<file path="src/rtl/switch_input_conditioner_pkg.sv">
// Shared constants and types for the switch input path: event FSM states and
// the divider/counter sizing helpers also used for other clock-rate constants.
package switch_input_conditioner_pkg;

  typedef enum logic [0:0] {
    StIdle = 1'b0,
    StPend = 1'b1
  } evt_state_t;

  localparam int unsigned BoardClkHz           = 100_000_000;
  localparam int unsigned DefaultSampleHz      = 1_000;
  localparam int unsigned DefaultStableSamples = 16;

  // Clock cycles per debounce sample.
  function automatic int unsigned calc_tick_div(input int unsigned clk_hz,
                                                input int unsigned sample_hz);
    return clk_hz / sample_hz;
  endfunction

  // Counter must be able to hold STABLE_SAMPLES itself for the compare.
  function automatic int unsigned calc_cnt_width(input int unsigned stable_samples);
    return $clog2(stable_samples + 1);
  endfunction

  // Tick counter only needs to reach tick_div-1.
  function automatic int unsigned calc_tick_width(input int unsigned tick_div);
    return (tick_div < 2) ? 1 : $clog2(tick_div);
  endfunction

  localparam int unsigned DefaultTickDiv = calc_tick_div(BoardClkHz, DefaultSampleHz);
  localparam int unsigned DefaultCntW    = calc_cnt_width(DefaultStableSamples);

endpackage

</file>
<file path="src/rtl/switch_input_conditioner_if.sv">
// Change-event handshake between the switch conditioner and its consumer.
interface switch_input_conditioner_if #(
  parameter int unsigned WIDTH = 8
) ();

  logic             evt_valid;
  logic             evt_ready;
  logic [WIDTH-1:0] evt_bits;
  logic [WIDTH-1:0] evt_mask;

  modport master (
    output evt_valid,
    output evt_bits,
    output evt_mask,
    input  evt_ready
  );

  modport slave (
    input  evt_valid,
    input  evt_bits,
    input  evt_mask,
    output evt_ready
  );

endinterface

</file>
<file path="src/rtl/switch_input_conditioner_debounce_cell.sv">
// One switch bit: 2-flop synchronizer, sample-rate debounce counter, clean
// level flop and registered rise/fall pulses aligned with the new level.
module switch_input_conditioner_debounce_cell
  import switch_input_conditioner_pkg::*;
#(
  parameter int unsigned STABLE_SAMPLES = DefaultStableSamples,
  parameter int unsigned CNT_W          = calc_cnt_width(STABLE_SAMPLES),
  parameter logic        RESET_VAL      = 1'b0
) (
  input  logic clk,
  input  logic rst_n,
  input  logic sample_tick,
  input  logic sw_raw,
  output logic sw_clean,
  output logic sw_rise,
  output logic sw_fall
);

  localparam logic [CNT_W-1:0] CntOne    = CNT_W'(1);
  localparam logic [CNT_W-1:0] CntStable = CNT_W'(STABLE_SAMPLES);

  logic             sync1_q;
  logic             sync2_q;
  logic [CNT_W-1:0] cnt_q, cnt_d;
  logic [CNT_W-1:0] cnt_inc;
  logic             clean_q, clean_d;
  logic             rise_q, rise_d;
  logic             fall_q, fall_d;

  assign cnt_inc = cnt_q + CntOne;

  // Bring the asynchronous pin into the clk domain.
  always_ff @(posedge clk or negedge rst_n) begin
    if (!rst_n) begin
      sync1_q <= RESET_VAL;
      sync2_q <= RESET_VAL;
    end else begin
      sync1_q <= sw_raw;
      sync2_q <= sync1_q;
    end
  end

  // Count consecutive differing samples; any agreeing sample restarts the run.
  always_comb begin
    cnt_d   = cnt_q;
    clean_d = clean_q;
    rise_d  = 1'b0;
    fall_d  = 1'b0;
    if (sample_tick) begin
      if (sync2_q == clean_q) begin
        cnt_d = '0;
      end else if (cnt_inc == CntStable) begin
        cnt_d   = '0;
        clean_d = ~clean_q;
        rise_d  = ~clean_q;
        fall_d  = clean_q;
      end else begin
        cnt_d = cnt_inc;
      end
    end
  end

  // Pulses share the edge with the level flip so both show up together.
  always_ff @(posedge clk or negedge rst_n) begin
    if (!rst_n) begin
      cnt_q   <= '0;
      clean_q <= RESET_VAL;
      rise_q  <= 1'b0;
      fall_q  <= 1'b0;
    end else begin
      cnt_q   <= cnt_d;
      clean_q <= clean_d;
      rise_q  <= rise_d;
      fall_q  <= fall_d;
    end
  end

  assign sw_clean = clean_q;
  assign sw_rise  = rise_q;
  assign sw_fall  = fall_q;

endmodule

</file>
<file path="src/rtl/switch_input_conditioner.sv">
// Board switch conditioner: per-bit debounce cells driven by a shared sample
// tick, plus a change-event FSM that accumulates edges until the consumer
// accepts them.
module switch_input_conditioner
  import switch_input_conditioner_pkg::*;
#(
  parameter int unsigned      WIDTH          = 8,
  parameter int unsigned      CLK_HZ         = BoardClkHz,
  parameter int unsigned      SAMPLE_HZ      = DefaultSampleHz,
  parameter int unsigned      STABLE_SAMPLES = DefaultStableSamples,
  parameter logic [WIDTH-1:0] RESET_VAL      = '0
) (
  input  logic                        clk,
  input  logic                        rst_n,
  input  logic [WIDTH-1:0]            sw_raw,
  output logic [WIDTH-1:0]            sw_clean,
  output logic [WIDTH-1:0]            sw_rise,
  output logic [WIDTH-1:0]            sw_fall,
  switch_input_conditioner_if.master  evt
);

  localparam int unsigned TICK_DIV = calc_tick_div(CLK_HZ, SAMPLE_HZ);
  localparam int unsigned TICK_W   = calc_tick_width(TICK_DIV);
  localparam int unsigned CNT_W    = calc_cnt_width(STABLE_SAMPLES);

  localparam logic [TICK_W-1:0] TickOne  = TICK_W'(1);
  localparam logic [TICK_W-1:0] TickLast = TICK_W'(TICK_DIV - 1);

  logic [TICK_W-1:0] tick_q, tick_d;
  logic              sample_tick;

  evt_state_t        state_q, state_d;
  logic [WIDTH-1:0]  mask_q, mask_d;
  logic [WIDTH-1:0]  bits_q, bits_d;
  logic [WIDTH-1:0]  edges;
  logic              any_edge;
  logic              accept;

  // Free-running sample divider; tick on the last count of each period.
  assign sample_tick = (tick_q == TickLast);

  always_comb begin
    tick_d = sample_tick ? '0 : tick_q + TickOne;
  end

  // Divider state.
  always_ff @(posedge clk or negedge rst_n) begin
    if (!rst_n) begin
      tick_q <= '0;
    end else begin
      tick_q <= tick_d;
    end
  end

  for (genvar i = 0; i < WIDTH; i++) begin : g_cell
    switch_input_conditioner_debounce_cell #(
      .STABLE_SAMPLES (STABLE_SAMPLES),
      .CNT_W          (CNT_W),
      .RESET_VAL      (RESET_VAL[i])
    ) u_cell (
      .clk         (clk),
      .rst_n       (rst_n),
      .sample_tick (sample_tick),
      .sw_raw      (sw_raw[i]),
      .sw_clean    (sw_clean[i]),
      .sw_rise     (sw_rise[i]),
      .sw_fall     (sw_fall[i])
    );
  end

  assign edges    = sw_rise | sw_fall;
  assign any_edge = |edges;
  assign accept   = (state_q == StPend) && evt.evt_ready;

  // Event FSM: merge edges while pending so a double toggle is never lost;
  // an edge arriving with the accept opens a fresh event at once.
  always_comb begin
    state_d = state_q;
    mask_d  = mask_q;
    bits_d  = bits_q;
    case (state_q)
      StIdle: begin
        if (any_edge) begin
          state_d = StPend;
          mask_d  = edges;
          bits_d  = sw_clean;
        end
      end
      StPend: begin
        bits_d = sw_clean;
        if (accept) begin
          if (any_edge) begin
            mask_d = edges;
          end else begin
            state_d = StIdle;
            mask_d  = '0;
          end
        end else begin
          mask_d = mask_q | edges;
        end
      end
      default: begin
        state_d = StIdle;
        mask_d  = '0;
      end
    endcase
  end

  // Event FSM state and payload.
  always_ff @(posedge clk or negedge rst_n) begin
    if (!rst_n) begin
      state_q <= StIdle;
      mask_q  <= '0;
      bits_q  <= RESET_VAL;
    end else begin
      state_q <= state_d;
      mask_q  <= mask_d;
      bits_q  <= bits_d;
    end
  end

  assign evt.evt_valid = (state_q == StPend);
  assign evt.evt_bits  = bits_q;
  assign evt.evt_mask  = mask_q;

endmodule

</file>
<file path="src/flat_wrapper.sv">
// flat-port wrapper written by rule: the top's interface ports become plain ports
module switch_input_conditioner_flat import switch_input_conditioner_pkg::*;
#(
  parameter int unsigned      WIDTH          = 8,
  parameter int unsigned      CLK_HZ         = BoardClkHz,
  parameter int unsigned      SAMPLE_HZ      = DefaultSampleHz,
  parameter int unsigned      STABLE_SAMPLES = DefaultStableSamples,
  parameter logic [WIDTH-1:0] RESET_VAL      = '0
)
  (clk, rst_n, sw_raw, sw_clean, sw_rise, sw_fall, evt_evt_valid, evt_evt_bits, evt_evt_mask, evt_evt_ready);
  switch_input_conditioner_if #(.WIDTH(WIDTH)) evt_i ();
  input  logic clk;
  input  logic rst_n;
  input  logic [WIDTH-1:0] sw_raw;
  output logic [WIDTH-1:0] sw_clean;
  output logic [WIDTH-1:0] sw_rise;
  output logic [WIDTH-1:0] sw_fall;
  output wire logic [$bits(evt_i.evt_valid)-1:0] evt_evt_valid;
  output wire logic [$bits(evt_i.evt_bits)-1:0] evt_evt_bits;
  output wire logic [$bits(evt_i.evt_mask)-1:0] evt_evt_mask;
  input wire logic [$bits(evt_i.evt_ready)-1:0] evt_evt_ready;
  assign evt_evt_valid = evt_i.evt_valid;
  assign evt_evt_bits = evt_i.evt_bits;
  assign evt_evt_mask = evt_i.evt_mask;
  assign evt_i.evt_ready = evt_evt_ready;
  switch_input_conditioner #(.WIDTH(WIDTH), .CLK_HZ(CLK_HZ), .SAMPLE_HZ(SAMPLE_HZ), .STABLE_SAMPLES(STABLE_SAMPLES), .RESET_VAL(RESET_VAL)) u_core (.clk(clk), .rst_n(rst_n), .sw_raw(sw_raw), .sw_clean(sw_clean), .sw_rise(sw_rise), .sw_fall(sw_fall), .evt(evt_i));
endmodule
</file>
<file path="config.mk">
export PLATFORM = asap7
export DESIGN_NAME = switch_input_conditioner_flat
export DESIGN_NICKNAME = d
export VERILOG_FILES = /design/src/rtl/switch_input_conditioner_pkg.sv /design/src/rtl/switch_input_conditioner_if.sv /design/src/rtl/switch_input_conditioner_debounce_cell.sv /design/src/rtl/switch_input_conditioner.sv /design/src/flat_wrapper.sv
export SDC_FILE = /design/constraint.sdc
export NUM_CORES = 1
export LEC_CHECK = 0
export BUFFER_PORTS_ARGS = -buffer_cell BUFx2_ASAP7_75t_R
export CAP_MARGIN = 20
export CORE_ASPECT_RATIO = 0.75
export CORE_MARGIN = 2.5
export CORE_UTILIZATION = 31
export CORNER = TC
export DETAILED_ROUTE_END_ITERATION = 12
export MAX_ROUTING_LAYER = M5
export PLACE_DENSITY = 0.55
export SLEW_MARGIN = 20
export SYNTH_ARGS = -nofsm -noshare
export SYNTH_HDL_FRONTEND = slang
export SYNTH_SLANG_ARGS = --single-unit
</file>
<file path="constraint.sdc">
# times in ps, capacitances in fF
create_clock -name clk -period 390 [get_ports clk]
set_input_delay 19.5 -clock clk [delete_from_list [all_inputs] [get_ports clk]]
set_output_delay 19.5 -clock clk [all_outputs]
set_load 2 [all_outputs]
</file>
After elaboration in Yosys (flattened, before gate mapping)
Cells that the tools add are included.
Storage, ports and cells
  register bits after elaboration: 114
  word-level logic and storage cells: 182
Operators by class
  add/subtract/negate cells: 9
  equality and inequality tests: 18
  muxes and demuxes: 74
  bitwise logic cells: 19
  reductions and logical operators: 10
Operators with widths (number)
  $mux 5: 16
  $mux 1: 50
  $add 5x1->5 const B: 8
  $eq 5x5->1 const B: 8
  $mux 8: 4
  $pmux 8 s2: 2
  $reduce_and 3->1: 8
  $add 17x1->17 const B: 1
  $eq 17x17->1 const B: 1
  $mux 17: 1
  $not 1->1: 17
  $or 8x8->8: 2
  $eq 1x1->1: 8
  $reduce_or 8->1: 1
  $ne 2x1->1 const B: 1
  $pmux 1 s2: 1
  $logic_and 1x1->1: 1

Logic depth before layout (Yosys ltp)
  depth after elaboration: 5
  gate-level depth with buffers: 6
  gate-level depth less buffers: 4

Hierarchy
A second synthesis with hierarchy kept.
Second synthesis, totals
  cells, all modules: 463
  area total of the unflattened synthesis: 74.927 um^2
Modules (own cells, without submodules)
  switch_input_conditioner_debounce_cell: instances 8, cells each 40, area each 6.503 um^2, sequential area each 3.791 um^2
  switch_input_conditioner: instances 1, cells each 143, area each 22.905 um^2, sequential area each 12.889 um^2

Least setup slack after synthesis
No wires, ideal clock.
  path type: register to register
  start point: register u_core.tick_q[0]
  end point: register u_core.g_cell[3].u_cell.cnt_q[1]
  data arrival time: 280.9 ps
  path slack: 80.8 ps
  cell stages (with the launch flop): 7
  clock period less this slack: 309.2 ps
  cells stage by stage: DFFASRHQNx1 OR5x1 BUFx6f OR3x2 BUFx6f OR5x1 OAI21x1
On the way
  word-level cells in the longest chain between the ends: 1
Ends and longest elaborated chain
  from (decl): line switch_input_conditioner.sv:29  | logic [TICK_W-1:0] tick_q, tick_d;
  from (signal assigned): line switch_input_conditioner.sv:51  | tick_q <= tick_d;
  $eq 17x17->1: line switch_input_conditioner.sv:40  | assign sample_tick = (tick_q == TickLast);
  to (signal assigned): line switch_input_conditioner_debounce_cell.sv:71  | cnt_q <= cnt_d;
  to (decl): line switch_input_conditioner_debounce_cell.sv:24  | logic [CNT_W-1:0] cnt_q, cnt_d;
Every way passes these cells.
A chain may end at the register's enable or synchronous reset.

Worst setup path in the final report
  start point: register u_core.tick_q[0]
  end point: register u_core.tick_q[14]
On the way
  word-level cells in the longest chain between the ends: 2
  elaborated cells on any way between the ends: 3
  classes of those cells: 1 x add/sub; 1 x eq/ne; 1 x mux
Ends and longest elaborated chain
  $add 17x1->17 or $eq 17x17->1 (tied branches): line switch_input_conditioner.sv:43, switch_input_conditioner.sv:40
  $mux 17 (*): line switch_input_conditioner.sv:43  | tick_d = sample_tick ? '0 : tick_q + TickOne;
  net u_core.tick_d[14]: line switch_input_conditioner.sv:29
The timed path passes the listed nets; every way through them passes the cells marked *.

==> flow_summary.toml <==
[floorplanning]
die_y_um = 19.1
floorplan.initialDensity = 0.318
floorplan.io_pins = 52
placement_rows = 51
die_w_um = 23.8
core_sq_um = 258
die-area_sq_um = 454

[timing]
tightest_slew_ps = 154
timing.slew.headroom = 0.520
slew_viol_final = 0
totalNegativeSetupSlack_ps = 0
layout_setup_ws_ps = 50.6
finalHoldViolations = 0
fmax_mhz = 2950
finalClockSkew_ps = 5.67
setup_viol = 0
grt_setup_unrepaired = "no"
fin_crit_sh = 0.870
period_needed_ps = 339

[place]
placed_cells_incl_taps = 794
routabilityCongestion = 0.616
placement.setup.worst_slack_ps = 57.6
placedInstanceArea_sq_um = 91.3
detailed_place_hpwl_um = 1170
io_buffer_count = 51

[clocking]
h-tree-depth = 4
cts_root_buf = "BUFx4_ASAP7_75t_R"
clock_latency_ps = 85
setup_repair_bufs_after_cts = 0
clock_sinks = 114
cts_buffer_depth = 2
cts_made_buffers = 17
clk_pin_slew_worst_paths_ps = 15
post_cts_resized = 0
cts_tree = "built"

[yosys]
post_synthesis_instance_area_sq_um = 82.0
synth.top_cells.by_area = "DFFASRHQNx1_ASAP7_75t_R, INVx1_ASAP7_75t_R, OA21x2_ASAP7_75t_R"
synthDominantAreaCellType = "DFFASRHQNx1_ASAP7_75t_R"
post_synth_inst_count = 559
netlist-cell-type-count = 31
synth_top_area_frac = 0.527
yosysSeqAreaShare = 0.527
ys_warn_count = 1
synthesis.area_per_instance_sq_um = 0.147
postSynthRegisterBits = 114

[final_layout]
final_nets = 770
postLayoutCoreUtil = 0.389
stdcell_area_sq_um = 100
final_layout_size_suffix_gt1_frac = 0.302
n_antenna_cell = 0
stdcell_count = 874
num-fill-cells = 1276
layout-area-overhead-vs-synth_pct = 22.5

[global_routing]
grt_start_max_net_pins = 115
grt_util_all_layers = 0.0585
overflow = 0
grt_pass1_wl_um = 2620
via_count_of_the_first_global_routing_pass = 5176

[setup_path]
cp-start-kind = "flip-flop"
worst_path_max_fanout = 7
cpMaxStageDelayCell = "DFFASRHQNx1_ASAP7_75t_R"
max_stage_delay_ps = 80
cp_top_family = "simple AND/OR/NAND/NOR gates"
worstPathArrival_ps = 404
worst-endpoint-required_ps = 455
cp_cell_sequence = "OR5x1 -> BUFx3 -> OR4x1 -> OR3x1 -> XOR2x2"
total_buffers_and_inverters_traversed_by_the_critical_path = 1
critPathCaptureType = "flip-flop"
critPathKind = "flip-flop to flip-flop"

[detailed_routing]
ant_nets = 0
via_per_inst = 6.44
route.detailed.drc = 0
detailedRoute.firstPassIterationCount = 4
wl_um = 1660
detail_route.wl_per_cell_um = 1.90
detailroute.via_count = 5625
drt_iter0_markers = 128

[run]
max_cap_viol_count = 0

[status]
run_status = "finished, final reports clean"

[worst_hold_path]
min_path_type = "input port to flip-flop"

[power]
p_leak_nw = 74.1
ir_worst_vdd_mv = 2.73
powerDensity_mw_per_mm2 = 6420
## cells in the mapped netlist (all sizes together)
cell / n
AND2: 21
DFFASRHQN: 114
XOR2: 16
OR3: 36
OAI22: 2
AO32: 9
INV: 108
OA21: 30
AO21: 13
OA211: 8
AND5: 13
NAND2: 18
BUF: 40
NOR3: 1
OR4: 20
AOI21: 2
OR2: 12
AOI211: 3
NOR2: 11
XNOR2: 1
AO31: 1
OAI21: 13
OR5: 13
AND4: 17
TIEHI: 1
OA31: 3
AND3: 33
## worst reg2reg max path, stage delays in order (launching register included)
cell and delay [ps]:
DFFASRHQNx1_ASAP7_75t_R 80, OR5x1_ASAP7_75t_R 71, BUFx3_ASAP7_75t_R 33, OR4x1_ASAP7_75t_R 60
OR3x1_ASAP7_75t_R 41, XOR2x2_ASAP7_75t_R 35
## final cells by class
class / count / area, sq um / area share
clock buffers: 18 / 3.54 / 0.0353
clock inverters: 14 / 1.31 / 0.0131
inverters: 108 / 4.72 / 0.0470
multi-input cells: 296 / 30.9 / 0.307
flip-flops and latches: 114 / 43.2 / 0.430
well taps: 102 / 2.97 / 0.0296
tie cells: 114 / 4.99 / 0.0497
repair buffers: 108 / 8.81 / 0.0877
## placed cells by master (no fill, tap or decap), types with 2 or more instances in the layout
cell type | Yosys | final
AND2x2_ASAP7_75t_R | 20 | 20
AND3x1_ASAP7_75t_R | 33 | 33
AND4x1_ASAP7_75t_R | 17 | 17
AND5x1_ASAP7_75t_R | 13 | 13
AO21x1_ASAP7_75t_R | 13 | 13
AO32x1_ASAP7_75t_R | 9 | 9
AOI211x1_ASAP7_75t_R | 3 | 3
AOI21x1_ASAP7_75t_R | 2 | 2
BUFx10_ASAP7_75t_R | 0 | 16
BUFx2_ASAP7_75t_R | 36 | 96
BUFx24_ASAP7_75t_R | 0 | 2
BUFx3_ASAP7_75t_R | 1 | 9
DFFASRHQNx1_ASAP7_75t_R | 114 | 114
INVx1_ASAP7_75t_R | 108 | 108
INVx4_ASAP7_75t_R | 0 | 7
INVx5_ASAP7_75t_R | 0 | 5
NAND2x1_ASAP7_75t_R | 18 | 18
NOR2x1_ASAP7_75t_R | 11 | 11
OA211x2_ASAP7_75t_R | 8 | 8
OA21x2_ASAP7_75t_R | 30 | 30
OA31x2_ASAP7_75t_R | 3 | 3
OAI21x1_ASAP7_75t_R | 13 | 13
OAI22x1_ASAP7_75t_R | 2 | 2
OR2x2_ASAP7_75t_R | 12 | 12
OR3x1_ASAP7_75t_R | 35 | 35
OR4x1_ASAP7_75t_R | 20 | 20
OR5x1_ASAP7_75t_R | 13 | 13
TIEHIx1_ASAP7_75t_R | 1 | 114
XOR2x2_ASAP7_75t_R | 16 | 16
## where the power goes
part           switching (W)  total (W)  internal (W)
combinational      0.0000278  0.0000503     0.0000225
clock               0.000168   0.000374      0.000206
sequential        0.00000451   0.000220      0.000216
## worst paths after layout
path / from / to / slack (ps) / cells past startpoint
worst min-delay path: evt_evt_ready / u_core.evt.evt_valid$_DFF_PN0_ / 9 / 5
worst max register to register: u_core.tick_q[0]$_DFF_PN0_ / u_core.tick_q[14]$_DFF_PN0_ / 51 / 5
max in group asynchronous: rst_n / u_core.tick_q[1]$_DFF_PN0_ / 247 / 9
min in group asynchronous: rst_n / u_core.evt.evt_mask[2]$_DFFE_PN0P_ / 17 / 7
worst min register to register: u_core.g_cell[7].u_cell.sync1_q$_DFF_PN0_ / u_core.g_cell[7].u_cell.sync2_q$_DFF_PN0_ / 44 / 1
worst max-delay path: u_core.tick_q[0]$_DFF_PN0_ / u_core.tick_q[14]$_DFF_PN0_ / 51 / 5
## flip-flops by register name (all words and copies together), names as in the netlist
signal,flops
u_core.g_cell.u_cell.sync2_q,8
u_core.evt.evt_bits,8
u_core.g_cell.u_cell.sw_clean,8
u_core.evt.evt_valid,1
u_core.g_cell.u_cell.sw_rise,8
u_core.g_cell.u_cell.cnt_q,40
u_core.evt.evt_mask,8
u_core.tick_q,17
u_core.g_cell.u_cell.sync1_q,8
u_core.g_cell.u_cell.sw_fall,8
## layer usage
layer	track usage	up-vias	wire length, um
M1	-	2166	-
M2	0.110	3168	754
M3	0.0801	242	748
M4	0.0148	49	114
M5	0.0156	0	44
M6	-	0	0
M7	-	-	0
## cell families after synthesis
group | after synthesis | synth area share
simple gates | 195 | 0.226
xor+xnor | 17 | 0.0333
buf+inv | 148 | 0.0960
compound gates | 84 | 0.118
flops | 114 | 0.527
other cells | 1 | 0.000533
## repair_timing
action                                 CTS  global route
setup endpoints to repair                0             0
hold buffers                            42             4
endpoints found under the hold margin  125             9
## stage by stage
step / hold slack [ps] / power, W
6_report: 9.46 / 0.000645
5_1_grt: 5.06 / 0.000668
4_1_cts: 0.670 / 0.000648
3_5_place_dp: 25.1 / 0.000265
3_3_place_gp: 25.0 / 0.000265
2_1_floorplan: -1.66 / 0.000249
Note: power is estimated with default switching activity, not from simulation.
